`src/rtl/handshake_pkg.sv`:
```
// -----------------------------------------------------------------------------
// handshake_pkg
// Shared definitions for the handshake arbiter:
//   hs_state_t  - FSM state encoding (IDLE, SETUP, WAIT_HI, WAIT_LO, DONE)
//   RR_MAX_REQ  - widest request vector the round-robin helper supports
//   rr_pick()   - round-robin selection: one-hot winner from a request vector,
//                 searching from ptr+1 upwards with wrap at n.
// -----------------------------------------------------------------------------
package handshake_pkg;

    typedef enum logic [2:0] {
        IDLE    = 3'd0,
        SETUP   = 3'd1,
        WAIT_HI = 3'd2,
        WAIT_LO = 3'd3,
        DONE    = 3'd4
    } hs_state_t;

    localparam int unsigned RR_MAX_REQ = 32;

    // Returns a one-hot vector selecting the first set bit of req found when
    // scanning ptr+1, ptr+2, ... modulo n. Returns zero when no bit is set.
    // Only the low n bits of req are considered; ptr must be below n.
    function automatic logic [RR_MAX_REQ-1:0] rr_pick(
        input logic [RR_MAX_REQ-1:0] req,
        input logic [4:0]            ptr,
        input logic [5:0]            n
    );
        logic [RR_MAX_REQ-1:0] pick;
        logic                  found;
        logic [5:0]            idx;
        pick  = '0;
        found = 1'b0;
        idx   = '0;
        for (int k = 1; k <= RR_MAX_REQ; k++) begin
            if (k <= int'(n)) begin
                idx = {1'b0, ptr} + 6'(k);
                // ptr < n and k <= n, so a single subtraction is enough to wrap
                if (idx >= n) begin
                    idx = idx - n;
                end
                if (!found && req[idx[4:0]]) begin
                    pick[idx[4:0]] = 1'b1;
                    found          = 1'b1;
                end
            end
        end
        return pick;
    endfunction

endpackage

```
`src/rtl/sync_2ff.sv`:
```
// -----------------------------------------------------------------------------
// sync_2ff
// Two-flop synchronizer bringing a single asynchronous level into the clk
// domain. Both stages clear to 0 on reset.
// Ports:
//   clk  - destination clock
//   rst  - asynchronous active-high reset
//   d_i  - asynchronous input level
//   q_o  - synchronized level, two clk edges behind d_i
// -----------------------------------------------------------------------------
module sync_2ff (
    input  logic clk,
    input  logic rst,
    input  logic d_i,
    output logic q_o
);

    logic meta_q;
    logic sync_q;

    always_ff @(posedge clk or posedge rst) begin
        if (rst) begin
            meta_q <= 1'b0;
            sync_q <= 1'b0;
        end else begin
            meta_q <= d_i;
            sync_q <= meta_q;
        end
    end

    assign q_o = sync_q;

endmodule

```
`src/rtl/handshake_arbiter.sv`:
```
// -----------------------------------------------------------------------------
// handshake_arbiter
// Round-robin arbiter sharing one four-phase (return-to-zero) bundled-data
// channel among n_req clocked requesters. A transaction presents the winner's
// data for one full cycle, raises ch_req, waits for the (synchronized)
// acknowledge to rise, drops ch_req, waits for acknowledge to fall, then pulses
// req_ready to the winner. A stuck-low acknowledge is aborted after
// timeout_cycles and reported through timeout_err alongside req_ready.
// Ports:
//   clk, rst     - system clock, asynchronous active-high reset
//   req_valid    - per-requester request, held until its req_ready
//   req_data     - packed per-requester bundles, lane i at [i*data_width +: data_width]
//   req_ready    - one-cycle one-hot completion pulse to the served requester
//   grant        - one-hot channel owner, zero when idle
//   busy         - high whenever the FSM is not idle
//   timeout_err  - one-cycle pulse with req_ready when the transfer was aborted
//   ch_req       - channel request
//   ch_data      - channel data bundle
//   ch_ack       - channel acknowledge, asynchronous to clk
// -----------------------------------------------------------------------------
module handshake_arbiter
    import handshake_pkg::*;
#(
    parameter int n_req          = 4,
    parameter int data_width     = 8,
    parameter int timeout_cycles = 255
) (
    input  logic                        clk,
    input  logic                        rst,
    input  logic [n_req-1:0]            req_valid,
    input  logic [n_req*data_width-1:0] req_data,
    output logic [n_req-1:0]            req_ready,
    output logic [n_req-1:0]            grant,
    output logic                        busy,
    output logic                        timeout_err,
    output logic                        ch_req,
    output logic [data_width-1:0]       ch_data,
    input  logic                        ch_ack
);

    localparam int PTR_W = (n_req > 1) ? $clog2(n_req) : 1;
    localparam int CNT_W = $clog2(timeout_cycles + 1);
    localparam logic [CNT_W-1:0] CNT_MAX   = CNT_W'(timeout_cycles);
    localparam logic [PTR_W-1:0] PTR_RESET = PTR_W'(n_req - 1);

    // Registered state and outputs
    hs_state_t             state_q,       state_d;
    logic [n_req-1:0]      grant_q,       grant_d;
    logic [data_width-1:0] ch_data_q,     ch_data_d;
    logic                  ch_req_q,      ch_req_d;
    logic [n_req-1:0]      req_ready_q,   req_ready_d;
    logic                  timeout_err_q, timeout_err_d;
    logic                  busy_q,        busy_d;
    logic [PTR_W-1:0]      ptr_q,         ptr_d;
    logic [CNT_W-1:0]      cnt_q,         cnt_d;
    logic                  err_q,         err_d;

    // Acknowledge is only ever observed through the synchronizer.
    logic ack_s;

    sync_2ff u_ack_sync (
        .clk (clk),
        .rst (rst),
        .d_i (ch_ack),
        .q_o (ack_s)
    );

    // Round-robin winner among the current requests
    logic [RR_MAX_REQ-1:0] pick_full;
    logic [n_req-1:0]      pick_oh;
    logic                  any_pick;

    assign pick_full = rr_pick(RR_MAX_REQ'(req_valid), 5'(ptr_q), 6'(n_req));
    assign pick_oh   = pick_full[n_req-1:0];
    assign any_pick  = |pick_full;

    // One-hot data mux: mask each lane with its pick bit, then OR the lanes.
    logic [data_width-1:0] lane_sel [n_req];
    logic [data_width-1:0] pick_data;

    genvar gi;
    generate
        for (gi = 0; gi < n_req; gi++) begin : g_lane
            assign lane_sel[gi] = req_data[gi*data_width +: data_width]
                                & {data_width{pick_oh[gi]}};
        end
    endgenerate

    always_comb begin
        pick_data = '0;
        for (int i = 0; i < n_req; i++) begin
            pick_data = pick_data | lane_sel[i];
        end
    end

    // Index of the current owner; becomes the new round-robin pointer.
    logic [PTR_W-1:0] grant_idx;

    always_comb begin
        grant_idx = '0;
        for (int i = 0; i < n_req; i++) begin
            if (grant_q[i]) begin
                grant_idx = PTR_W'(i);
            end
        end
    end

    always_comb begin
        state_d       = state_q;
        grant_d       = grant_q;
        ch_data_d     = ch_data_q;
        ch_req_d      = ch_req_q;
        req_ready_d   = '0;
        timeout_err_d = 1'b0;
        ptr_d         = ptr_q;
        cnt_d         = cnt_q;
        err_d         = err_q;

        case (state_q)
            IDLE: begin
                // A high acknowledge means the channel has not returned to
                // zero yet (e.g. after a reset mid-transfer): hold off.
                if (any_pick && !ack_s) begin
                    grant_d   = pick_oh;
                    ch_data_d = pick_data;
                    state_d   = SETUP;
                end
            end
            SETUP: begin
                // Data has been stable for a full cycle; now raise request.
                ch_req_d = 1'b1;
                cnt_d    = '0;
                state_d  = WAIT_HI;
            end
            WAIT_HI: begin
                if (ack_s) begin
                    ch_req_d = 1'b0;
                    state_d  = WAIT_LO;
                end else if (cnt_q == CNT_MAX) begin
                    ch_req_d = 1'b0;
                    err_d    = 1'b1;
                    state_d  = WAIT_LO;
                end else begin
                    cnt_d = cnt_q + 1'b1;
                end
            end
            WAIT_LO: begin
                // Completion outputs are registered here so they are
                // visible exactly while the FSM sits in DONE.
                if (!ack_s) begin
                    req_ready_d   = grant_q;
                    timeout_err_d = err_q;
                    state_d       = DONE;
                end
            end
            DONE: begin
                ptr_d   = grant_idx;
                err_d   = 1'b0;
                grant_d = '0;
                state_d = IDLE;
            end
            default: begin
                grant_d  = '0;
                ch_req_d = 1'b0;
                err_d    = 1'b0;
                state_d  = IDLE;
            end
        endcase

        busy_d = (state_d != IDLE);
    end

    always_ff @(posedge clk or posedge rst) begin
        if (rst) begin
            state_q       <= IDLE;
            grant_q       <= '0;
            ch_data_q     <= '0;
            ch_req_q      <= 1'b0;
            req_ready_q   <= '0;
            timeout_err_q <= 1'b0;
            busy_q        <= 1'b0;
            ptr_q         <= PTR_RESET;
            cnt_q         <= '0;
            err_q         <= 1'b0;
        end else begin
            state_q       <= state_d;
            grant_q       <= grant_d;
            ch_data_q     <= ch_data_d;
            ch_req_q      <= ch_req_d;
            req_ready_q   <= req_ready_d;
            timeout_err_q <= timeout_err_d;
            busy_q        <= busy_d;
            ptr_q         <= ptr_d;
            cnt_q         <= cnt_d;
            err_q         <= err_d;
        end
    end

    assign req_ready   = req_ready_q;
    assign grant       = grant_q;
    assign busy        = busy_q;
    assign timeout_err = timeout_err_q;
    assign ch_req      = ch_req_q;
    assign ch_data     = ch_data_q;

endmodule

```
`config.mk`:
```
export PLATFORM = asap7
export DESIGN_NAME = handshake_arbiter
export DESIGN_NICKNAME = d
export VERILOG_FILES = /design/src/rtl/handshake_pkg.sv /design/src/rtl/sync_2ff.sv /design/src/rtl/handshake_arbiter.sv
export SDC_FILE = /design/constraint.sdc
export NUM_CORES = 1
export LEC_CHECK = 0
export ABC_CLOCK_PERIOD_IN_PS = 750
export CAP_MARGIN = 10
export CORE_AREA = 1 1 8.7 8.9
export CORNER = TC
export DETAILED_ROUTE_END_ITERATION = 12
export DIE_AREA = 0 0 9.7 9.9
export DONT_BUFFER_PORTS = 1
export GPL_ROUTABILITY_DRIVEN = 0
export PLACE_DENSITY = 0.75
export SETUP_SLACK_MARGIN = 5.0
export SYNTH_ARGS = -nofsm -noshare
export SYNTH_HDL_FRONTEND = slang
export SYNTH_SLANG_ARGS = --single-unit
export TNS_END_PERCENT = 20
```
`constraint.sdc`:
```
# times in ps, capacitances in fF
create_clock -name clk -period 750 [get_ports clk]
set_clock_uncertainty 15 [all_clocks]
set_input_delay 37.5 -clock clk [delete_from_list [all_inputs] [get_ports clk]]
set_output_delay 37.5 -clock clk [all_outputs]
set_load 2 [all_outputs]
```
# Yosys cells after proc, flatten, opt, wreduce, memory -nomap -nowiden
# Index checks and enable logic that the tools add are counted.
# classes
n_mul,0
n_shift,0
n_mux,50
eq_ne,10
n_div,0
n_reduce_logical,24
n_bitwise,13
addsub,9
n_lt_le_gt_ge,12
# ops
op,count
two-way mux 32 bit,4
OR 32 bit,3
bitwise AND 8 bit,4
OR reduction 32 bit,1
"less-than comparator 5 x 6 -> 1 bit, second input constant",4
OR 8 bit,3
binary-select mux 1 bit (select 5 bit),4
demux 1 bit (select 5 bit),4
">= comparator 5 x 1 -> 1 bit, second input constant",4
two-way mux 5 bit,4
two-way mux 1 bit,18
two-way mux 8 bit,2
one-hot mux 8 bit (2 select lines),1
two-way mux 3 bit,4
two-way mux 4 bit,3
one-hot mux 3 bit (4 select lines),1
"subtractor 3 x 3 -> 4 bit, second input constant",3
">= comparator 3 bit, second input constant",3
OR reduction 3 bit,3
"adder 8 x 1 -> 8 bit, second input constant",1
"== test 8 bit, second input constant",1
logical AND 1 bit,8
"inequality test 2 bit, second input constant",4
one-hot mux 4 bit (2 select lines),1
19 further kinds,30
# word_totals
ram_bits,0
latchBits,0
inputBits,39
mem_bits_ro,0
word_cells,130
output_inout_bits,19
mem_count,0
register_bits,35

# Logic depth before layout (Yosys ltp)
# Gate-level depths: netlist (run 1).
# depth
ltp_word,20
ltp_mapped,7
mapped_depth_nobuf,5

# Cells and area by module
# A second synthesis (run 1) with hierarchy kept.
# unflattened
hier_cells,198
hier_area_um2,28.125
# by_module_without_submodules
mod,seq_area_each_um2,area_per_inst_um2,cells_each,n_inst
handshake_arbiter,12.510,27.104,192,1
sync_2ff,0.758,1.021,6,1

# Worst setup path after synthesis (run 1)
# No wires, ideal clock.
# synth_timing
path_type,reg2reg
from,register cnt_q[0]
to,register cnt_q[1]
slack_ps,435.2
path_stages_with_launch,7
synth_period_minus_slack_ps,314.8
arrival_time_ps,278.2
required_time_ps,713.4
setup_time_ps,21.6
n_path_buf,1
cell_sequence,DFFASRHQNx1 > OR4x2 > OR5x1 > AO21x1 > BUFx6f > AO21x1 > NAND2x1
# synth_between
elab_chain_len,4
word_cells_on_any_way,7
cone_classes,1 x add/sub; 2 x eq/ne; 3 x mux; 1 x reduce/logical
# synth_rtl
element,line,rtl
from (decl),handshake_arbiter.sv:55,"logic [CNT_W-1:0] cnt_q, cnt_d;"
from (signal assigned),handshake_arbiter.sv:194,cnt_q <= cnt_d;
adder 8 x 1 -> 8 bit,handshake_arbiter.sv:144,cnt_d = cnt_q + 1'b1;
two-way mux 8 bit,handshake_arbiter.sv:139,end else if (cnt_q == CNT_MAX) begin
two-way mux 8 bit,handshake_arbiter.sv:136,if (ack_s) begin
one-hot mux 8 bit (2 select lines),handshake_arbiter.sv:119,case (state_q)
# Parallel ways exist; a longest one is shown, timed or not. The select of a mux whose other input is x is not followed.
# A chain may end at the register's enable or synchronous reset.

# Worst setup path after layout (run 1)
# Same ends and word-level chain as after synthesis.

==> results of run 1 <==
## worst paths after layout
kind / end / from / slack [ps] / depth (start not counted)
setup reg to reg: cnt_q[1] / cnt_q[0] / 409 / 5
hold / removal: grant[2] / req_valid[1] / 13 / 3
setup / recovery: cnt_q[1] / cnt_q[0] / 409 / 5
hold reg to reg: u_ack_sync.q_o / u_ack_sync.meta_q / 31 / 1
min in group asynchronous: u_ack_sync.meta_q / rst / 16 / 4
max in group asynchronous: ptr_q[1] / rst / 635 / 4
## worst max-delay path, cell delays in order (launching register included)
cell	delay [ps]
DFFASRHQNx1	86
OR4x2	63
OR5x1	59
AO21x1	54
AO21x1	36
NAND2x1	13
## cell usage after synthesis, drive strengths merged
| master | instances |
|---|---|
| AND2 | 3 |
| AND3 | 5 |
| AND4 | 1 |
| AND5 | 1 |
| AO21 | 18 |
| AO22 | 5 |
| AO222 | 8 |
| AO32 | 2 |
| AOI21 | 12 |
| BUF | 14 |
| DFFASRHQN | 35 |
| INV | 37 |
| NAND2 | 8 |
| NOR2 | 8 |
| OA21 | 7 |
| OA211 | 3 |
| OA22 | 8 |
| OAI21 | 4 |
| OAI22 | 1 |
| OR2 | 2 |
| OR3 | 8 |
| OR4 | 3 |
| OR5 | 1 |
| TIEHI | 1 |
## area by class of cell
type / instances / share of cell area [%]
multi-input combinational: 108 / 36.5
tap: 56 / 5.07
timing repair buffer: 23 / 5.25
clock buffer: 8 / 2.22
sequential: 35 / 41.2
tie: 35 / 4.75
inverter: 37 / 5.02
## power groups by stage
stage               combinational (W)  sequential, W  clock (W)
floorplan                   0.0000969      0.0000803          0
detailed placement          0.0000893      0.0000884          0
global route                 0.000104      0.0000882  0.0000340
global placement            0.0000887      0.0000882          0
finish                      0.0000994      0.0000869  0.0000322
CTS                         0.0000993      0.0000868  0.0000326
## flip-flops by register name, summed over array words and instances (netlist names), 2 cells and up
name	count
ch_data	8
grant	4
req_ready	4
ptr_q	2
cnt_q	8
state_q	3
## per-stage QoR
stage	hold slack, ps	utilization (%)
2_1_floorplan	12.1	-
3_3_place_gp	12.2	51.6
3_5_place_dp	12.2	51.6
4_1_cts	3.20	55.4
5_1_grt	10.5	55.6
6_report	13.0	55.6
## per-layer routing
metal | vias up | global-route usage (%) | wire, um
M1 | 737 | - | -
M2 | 1033 | 13.3 | 177
M3 | 153 | 11.5 | 223
M4 | 35 | 3.84 | 73
M5 | 0 | 4.13 | 36
M6 | 0 | 0 | 0
M7 | - | 0 | 0
## cell families (layout without fill, tap and decap cells)
kind of cell,count (synthesis),in the layout,synth area share (%)
compound gates,68,68,29.1
buf+inv,51,68,10.0
flops,35,35,47.6
other cells,1,35,0.157
simple gates,40,40,13.0
==> metrics.md, run 1 <==
| Metric | Value |
|---|---|
| Via count | 1958 |
| DIE HEIGHT | 9.90 um |
| Max_slew headroom | 63.2% |
| Max Freq | 2930 MHz |
| Post-Place Cell Area | 29.9 um2 |
| Combinational Power Share | 45.5% |
| Switch share | 40.2% |
| Crit Path Category | register to register |
| RSZ-0062 raised after global routing | false |
| Initial core utilization | 48.1% |
| Commonest non-fill, non-tap cell in the layout | INVx1 |
| Fill count | 321 |
| Endpoints failing hold | 0 |
| Int Power | 0.000131 W |
| Drt via density | 6.48 |
| Status | complete, no violations |
| Avg Cell Area, Syn | 0.143 um2 |
| Total GRT Usage | 6.57% |
| P per Cell Area | 6780 mW/mm2 |
| Clock sinks | 35 |
| Net Sw Power | 0.0000878 W |
| Worst-path clk slew | 31 ps |
| Mapped Cells | 195 |
| Final nets | 284 |
| Min Tclk post-route | 341 ps |
| Initial drt markers | 43 |
| IO Pins | 58 |
| Core area | 58.0 um2 |
| Area fraction of the dominant cell type after synthesis | 47.6% |
| Root buffer cell | BUFx2 |
| Drt pass-1 iters | 4 |
| Synth area leaders | DFFASRHQNx1, INVx1, AO21x1 |
| CP endpoint kind | register |
| DR DRC count | 0 |
| Post-DP HPWL | 380 um |
| Max-slew violation count | 0 |
| Vias in the first global route | 1840 |
| Clk Latency, worst-skew pair | 51 ps |
| Port Buffers | 0 |
| # rows | 28 |
| First-pass GRT wire length | 817 um |
| Synth warn | 1 |
| Req. time, crit path | 772 ps |
| Clock power frac | 14.7% |
| CTS resizes | 0 |
| WL/cell | 1.69 um |
| Synthesized cell area | 27.9 um2 |
| # Max-Cap Violations | 0 |
| Area taken by multi-input logic gates | 11.8 um2 |
| Final Non-Filler Cells | 302 |
| Pre-CTS WS | 410 ps |
| CP startpoint kind | register |
| Share of power burned in registers | 39.8% |
| Gr ovfl total | 0 |
| Die width | 9.70 um |
| Post-Place Cells | 272 |
| H-tree depth | 2 |
| Largest net degree at the start of global routing | 36 |
| Synth unique cells | 28 |
| Seq/Total Area, Yosys | 47.6% |
| Die ar. | 96.0 um2 |
| Drt total wl | 510 um |
| Cell taking the most area after synthesis | DFFASRHQNx1 |
| CTS tree | built |
| ANT cells | 0 |
| Hold Path Class | input pin to register |
| Final setup TNS | 0 ps |
| CTS Hold Bufs | 21 |
| CTS max path bufs | 2 |
| Layout area overhead | 15.6% |
| Power, Total | 0.000219 W |
| FF+latch count, synth | 35 |
| Crit path max fanout | 9 |
| Post-CTS Setup Inserts | 0 |
| Actual slew at the worst max-slew pin | 118 ps |
| Design Area, Final | 32.2 um2 |
| Leakage | 18.9 nW |
| WP data arrival | 363 ps |
| Final setup viols | 0 |
| Period utilisation layout | 45.5% |
| Storage cell area | 13.3 um2 |
| Share of layout cells above drive strength 1 | 26.0% |
| CTS Buf Count | 5 |
| Max IR drop VDD | 0.00140 V |
| DRT antenna net count | 0 |
| Final WS setup | 409 ps |
| Most frequent cells in the layout | INVx1, DFFASRHQNx1, TIEHIx1 |
Power figures use the tool's default switching activity.
==> run 2, diff against run 1 <==
ABC_CLOCK_PERIOD_IN_PS = 300   (was 750)
PLACE_DENSITY = 0.77   (was 0.75)
clock period = 300 ps   (was 750 ps; I/O delays follow)
==> metrics.md, run 2 (synthesis gave the netlist of run 1 again) <==
| Metric | Value |
|---|---|
| H-tree depth | 2 |
| Post-Place Cells | 283 |
| DR WL M4 | 86 um |
| Initial drt markers | 45 |
| Design Area, Final | 36.5 um2 |
| Crit Path Category | register to register |
| Leakage | 24.1 nW |
| Final Non-Filler Cells | 358 |
| HP Start | req_data[15] |
| Port Buffers | 0 |
| Max_slew headroom | 70.0% |
| Commonest non-fill, non-tap cell in the layout | BUFx2 |
| Period utilisation layout | 98.0% |
| Die width | 9.70 um |
| Power, Total | 0.000582 W |
| Via count | 2276 |
| P per Cell Area | 16000 mW/mm2 |
| Max IR drop VDD | 0.00356 V |
| Final nets | 340 |
| DR DRC count | 0 |
| CTS tree | built |
| CTS max path bufs | 2 |
| Clk Latency, worst-skew pair | 52 ps |
| IO Pins | 58 |
| Drt pass-1 iters | 4 |
| Root buffer cell | BUFx2 |
| CTS Buf Count | 5 |
| Core area | 58.0 um2 |
| Req. time, crit path | 333 ps |
| Endpoints failing hold | 0 |
| Final setup viols | 0 |
| Die ar. | 96.0 um2 |
| Final core occ | 62.9% |
| Crit path max fanout | 9 |
| # rows | 28 |
| Status | complete, no violations |
| RSZ-0062 raised after global routing | true |
| CP bufs+invs | 2 |
| WL M2 | 192 um |
| CP startpoint kind | register |
| Total GRT Usage | 7.86% |
| Worst-path clk slew | 34 ps |
| ANT cells | 0 |
| Initial core utilization | 48.1% |
| M3 routed WL | 285 um |
| Switch share | 39.8% |
| Share of power burned in registers | 34.2% |
| Post-Place Cell Area | 30.9 um2 |
| Critical path origin | ptr_q[1] |
| Gr ovfl total | 0 |
| WL/cell | 1.68 um |
| Max Freq | 3400 MHz |
| Drt via density | 6.36 |
| DRT antenna net count | 0 |
| CP delay by family, top | compound AO/OA/AOI/OAI gates |
| # Max-Cap Violations | 0 |
| CP endpoint kind | register |
| Min Tclk post-route | 294 ps |
| Worst hold slack | 2.49 ps |
| Post-DP HPWL | 412 um |
| Critical path cell sequence | BUFx3 > AO21x1 > AO32x1 > AO222x2 > BUFx2 > OA22x2 |
| Post-CTS Setup Inserts | 0 |
| WP data arrival | 327 ps |
| Combinational Power Share | 52.2% |
| Actual slew at the worst max-slew pin | 96.1 ps |
| Drt total wl | 601 um |
| Clock power frac | 13.6% |
| Vias in the first global route | 2151 |
| Largest net degree at the start of global routing | 18 |
| Share of layout cells above drive strength 1 | 40.1% |
| Worst r2r src | ptr_q[1] |
| DIE HEIGHT | 9.90 um |
| Most frequent cells in the layout | BUFx2, INVx1, DFFASRHQNx1, TIEHIx1, AO21x1 |
| Slowest stage delay, CP | 67 ps |
| Max-slew violation count | 0 |
| Layout area overhead | 30.9% |
| Net Sw Power | 0.000232 W |
| Clock sinks | 35 |
| First-pass GRT wire length | 976 um |
| Hold Path Class | input pin to register |
| Slowest CP cell | DFFASRHQNx1 |
| Int Power | 0.000351 W |
[run 2: tightest hold or removal path, cell delays in order]
cell    delay [ps]
BUFx2           15
AO21x1          19
BUFx2           17
OA22x2          23
[run 2: path summary, 6_finish.rpt]
check	end	slack, ps	cells after the start
worst max-delay path	ch_data[6]	6	6
min in group asynchronous	ptr_q[1]	16	6
worst min register to register	u_ack_sync.q_o	31	1
worst max register to register	ch_data[6]	6	6
worst min-delay path	ch_data[7]	2	4
max in group asynchronous	ch_req	209	6
[run 2: what timing repair did]
action	4_1_cts	5_1_grt
endpoints found under the setup margin	0	5
hold endpoints to repair	32	1
hold buffers	65	2
gates resized for setup	0	1
[run 2: area by class of cell]
cell class	instances	area, um2
tie	35	1.53
multi-input combinational	108	11.8
clock buffer	7	0.612
inverter	37	1.62
clock inverter	1	0.102
fill	297	21.5
timing repair buffer	79	5.93
sequential	35	13.3
tap	56	1.63
[run 2: power groups by stage]
stage                clock, W  sequential, W  combinational (W)
floorplan                   0       0.000201           0.000242
global placement            0       0.000203           0.000260
detailed placement          0       0.000204           0.000261
CTS                 0.0000796       0.000200           0.000299
global route        0.0000832       0.000202           0.000318
finish              0.0000789       0.000199           0.000304
[run 2: metal layers]
layer / up-vias / global-route usage [%] / part of all wire [%]
M6: 0 / 0 / 0
M2: 1193 / 15.9 / 32
M1: 849 / - / -
M7: - / 0 / 0
M5: 0 / 3.56 / 6.2
M3: 192 / 15.4 / 47
M4: 42 / 3.80 / 14
[run 2: through the flow]
| stage | TNS, ps | setup WS (ps) |
|---|---|---|
| after floorplan | -22.7 | -8.15 |
| after global placement | 0 | 17.6 |
| after detailed placement | 0 | 12.1 |
| after CTS | 0 | 9.63 |
| after global routing | 0 | 0.715 |
| final | 0 | 5.87 |
==> run 3, diff against run 2 <==
CELL_PAD_IN_SITES_DETAIL_PLACEMENT = 1   (was default)
CELL_PAD_IN_SITES_GLOBAL_PLACEMENT = 1   (was default)
CORE_AREA = 1 1 9.1 9.3   (was 1 1 8.7 8.9)
DIE_AREA = 0 0 10.1 10.3   (was 0 0 9.7 9.9)
PLACE_DENSITY = 0.85   (was 0.77)
SLEW_MARGIN = 5   (was default)
==> metrics.md, run 3 (synthesis gave the netlist of run 1 again) <==
| Metric | Value |
|---|---|
| CTS tree | built |
| Layout area overhead | 34.3% |
| Share of layout cells above drive strength 1 | 42.1% |
| Post-DP HPWL | 448 um |
| R2r worst-path depth | 6 |
| WL/cell | 2.07 um |
| CP startpoint kind | register |
| Gr ovfl total | 0 |
| First-pass GRT wire length | 1.19 mm |
| Leakage | 25.1 nW |
| CTS max path bufs | 2 |
| Most frequent cells in the layout | BUFx2, INVx1, DFFASRHQNx1, TIEHIx1, AO21x1 |
| Max_slew headroom | 70.2% |
| DRT antenna net count | 0 |
| Status | complete, no violations |
| Drt total wl | 767 um |
| Fill count | 489 |
| Via count | 2359 |
| Commonest non-fill, non-tap cell in the layout | BUFx2 |
| Worst-path clk slew | 32 ps |
| DR DRC count | 0 |
| DIE HEIGHT | 10.3 um |
| Initial core utilization | 42.8% |
| Hold Path Class | input pin to async pin |
| Worst r2r src | ptr_q[1] |
| Clk Latency, worst-skew pair | 53 ps |
| Min Tclk post-route | 291 ps |
| Storage cell area | 13.3 um2 |
| IO Pins | 58 |
| # rows | 30 |
| Final WS setup | 8.53 ps |
| Drt via density | 6.36 |
| Pre-CTS WS | 11.3 ps |
| Port Buffers | 0 |
| WP data arrival | 326 ps |
| Drt pass-1 iters | 3 |
| # Max-Cap Violations | 0 |
| Largest net degree at the start of global routing | 23 |
| Max Freq | 3430 MHz |
| Area taken by multi-input logic gates | 11.8 um2 |
| Initial drt markers | 21 |
| Die ar. | 104 um2 |
| Endpoints failing hold | 0 |
| Reg2reg end | ch_data[7] |
| Crit Path Category | register to register |
| Die width | 10.1 um |
| CTS Buf Count | 5 |
| Crit path max fanout | 9 |
| Final core occ | 57.4% |
| Max-slew violation count | 0 |
| H-tree depth | 2 |
| ANT cells | 0 |
| Root buffer cell | BUFx2 |
| Design Area, Final | 37.4 um2 |
| Vias in the first global route | 2347 |
| Req. time, crit path | 335 ps |
| RSZ-0062 raised after global routing | true |
| Total GRT Usage | 9.25% |
| R2r setup slk | 9 ps |
| CP endpoint kind | register |
| Final setup viols | 0 |
| Final nets | 349 |
| P per Cell Area | 16000 mW/mm2 |
| Period utilisation layout | 97.2% |
| Post-Place Cell Area | 31.1 um2 |
| Core area | 65.2 um2 |
| Clock sinks | 35 |
| Actual slew at the worst max-slew pin | 95.3 ps |
| Max IR drop VDD | 0.00345 V |
run 3: layer usage:
| layer | GRT usage, % | wire [um] | part of all wire [%] | vias up |
|---|---|---|---|---|
| M1 | - | - | - | 867 |
| M2 | 16.7 | 219 | 29 | 1269 |
| M3 | 20.0 | 404 | 53 | 186 |
| M4 | 3.58 | 91 | 12 | 37 |
| M5 | 4.65 | 51 | 6.6 | 0 |
| M6 | 0 | 0 | 0 | 0 |
| M7 | 0 | 0 | 0 | - |
run 3: stage by stage:
stage / power (W) / setup TNS, ps / hold slack (ps) / cells
after floorplan: 0.000443 / -22.7 / -10.4 / 229
after global placement: 0.000466 / 0 / -10.3 / 288
after detailed placement: 0.000471 / 0 / -10.3 / 288
after CTS: 0.000585 / 0 / 0.780 / 367
after global routing: 0.000618 / 0 / 0.406 / 371
final: 0.000599 / 0 / 2.79 / 371
run 3: area by class of cell:
cell class                      instances  area share, %
Clock buffer                            8           2.10
Inverter                               37           4.33
Multi-Input combinational cell        108           31.5
Sequential cell                        35           35.5
Tap cell                               60           4.68
Tie cell                               35           4.09
Timing Repair Buffer                   88           17.8
run 3: how the worst max path moves through the flow:
stage | cells past startpoint | end | slack [ps] | from
6_report | 6 | ch_data[7] | 9 | ptr_q[1]
5_1_grt | 5 | ch_data[2] | 4 | state_q[0]
4_1_cts | 5 | cnt_q[2] | 8 | cnt_q[3]
3_3_place_gp | 5 | cnt_q[2] | 17 | cnt_q[3]
3_5_place_dp | 5 | cnt_q[4] | 11 | cnt_q[3]
2_1_floorplan | 6 | cnt_q[5] | -8 | cnt_q[0]
run 3: where the power goes:
group | leakage [nW] | total [W] | internal [W] | switching (W)
clock network | 0.887 | 0.0000882 | 0.0000424 | 0.0000459
logic | 18.5 | 0.000308 | 0.000142 | 0.000165
registers | 5.69 | 0.000203 | 0.000173 | 0.0000296
run 3: repair_timing:
| action | in CTS | in global routing |
|---|---|---|
| setup buffers | 0 | 1 |
| endpoints found under the hold margin | 26 | 1 |
| hold buffers | 71 | 3 |
| resized for setup | 0 | 2 |
| setup endpoints to repair | 0 | 11 |
run 3: critical path, cell delays in order, from the launching register on:
cell         delay [ps]
DFFASRHQNx1          75
BUFx3                30
OAI21x1              11
AO32x1               55
AO222x2              54
BUFx2                20
OA22x2               25
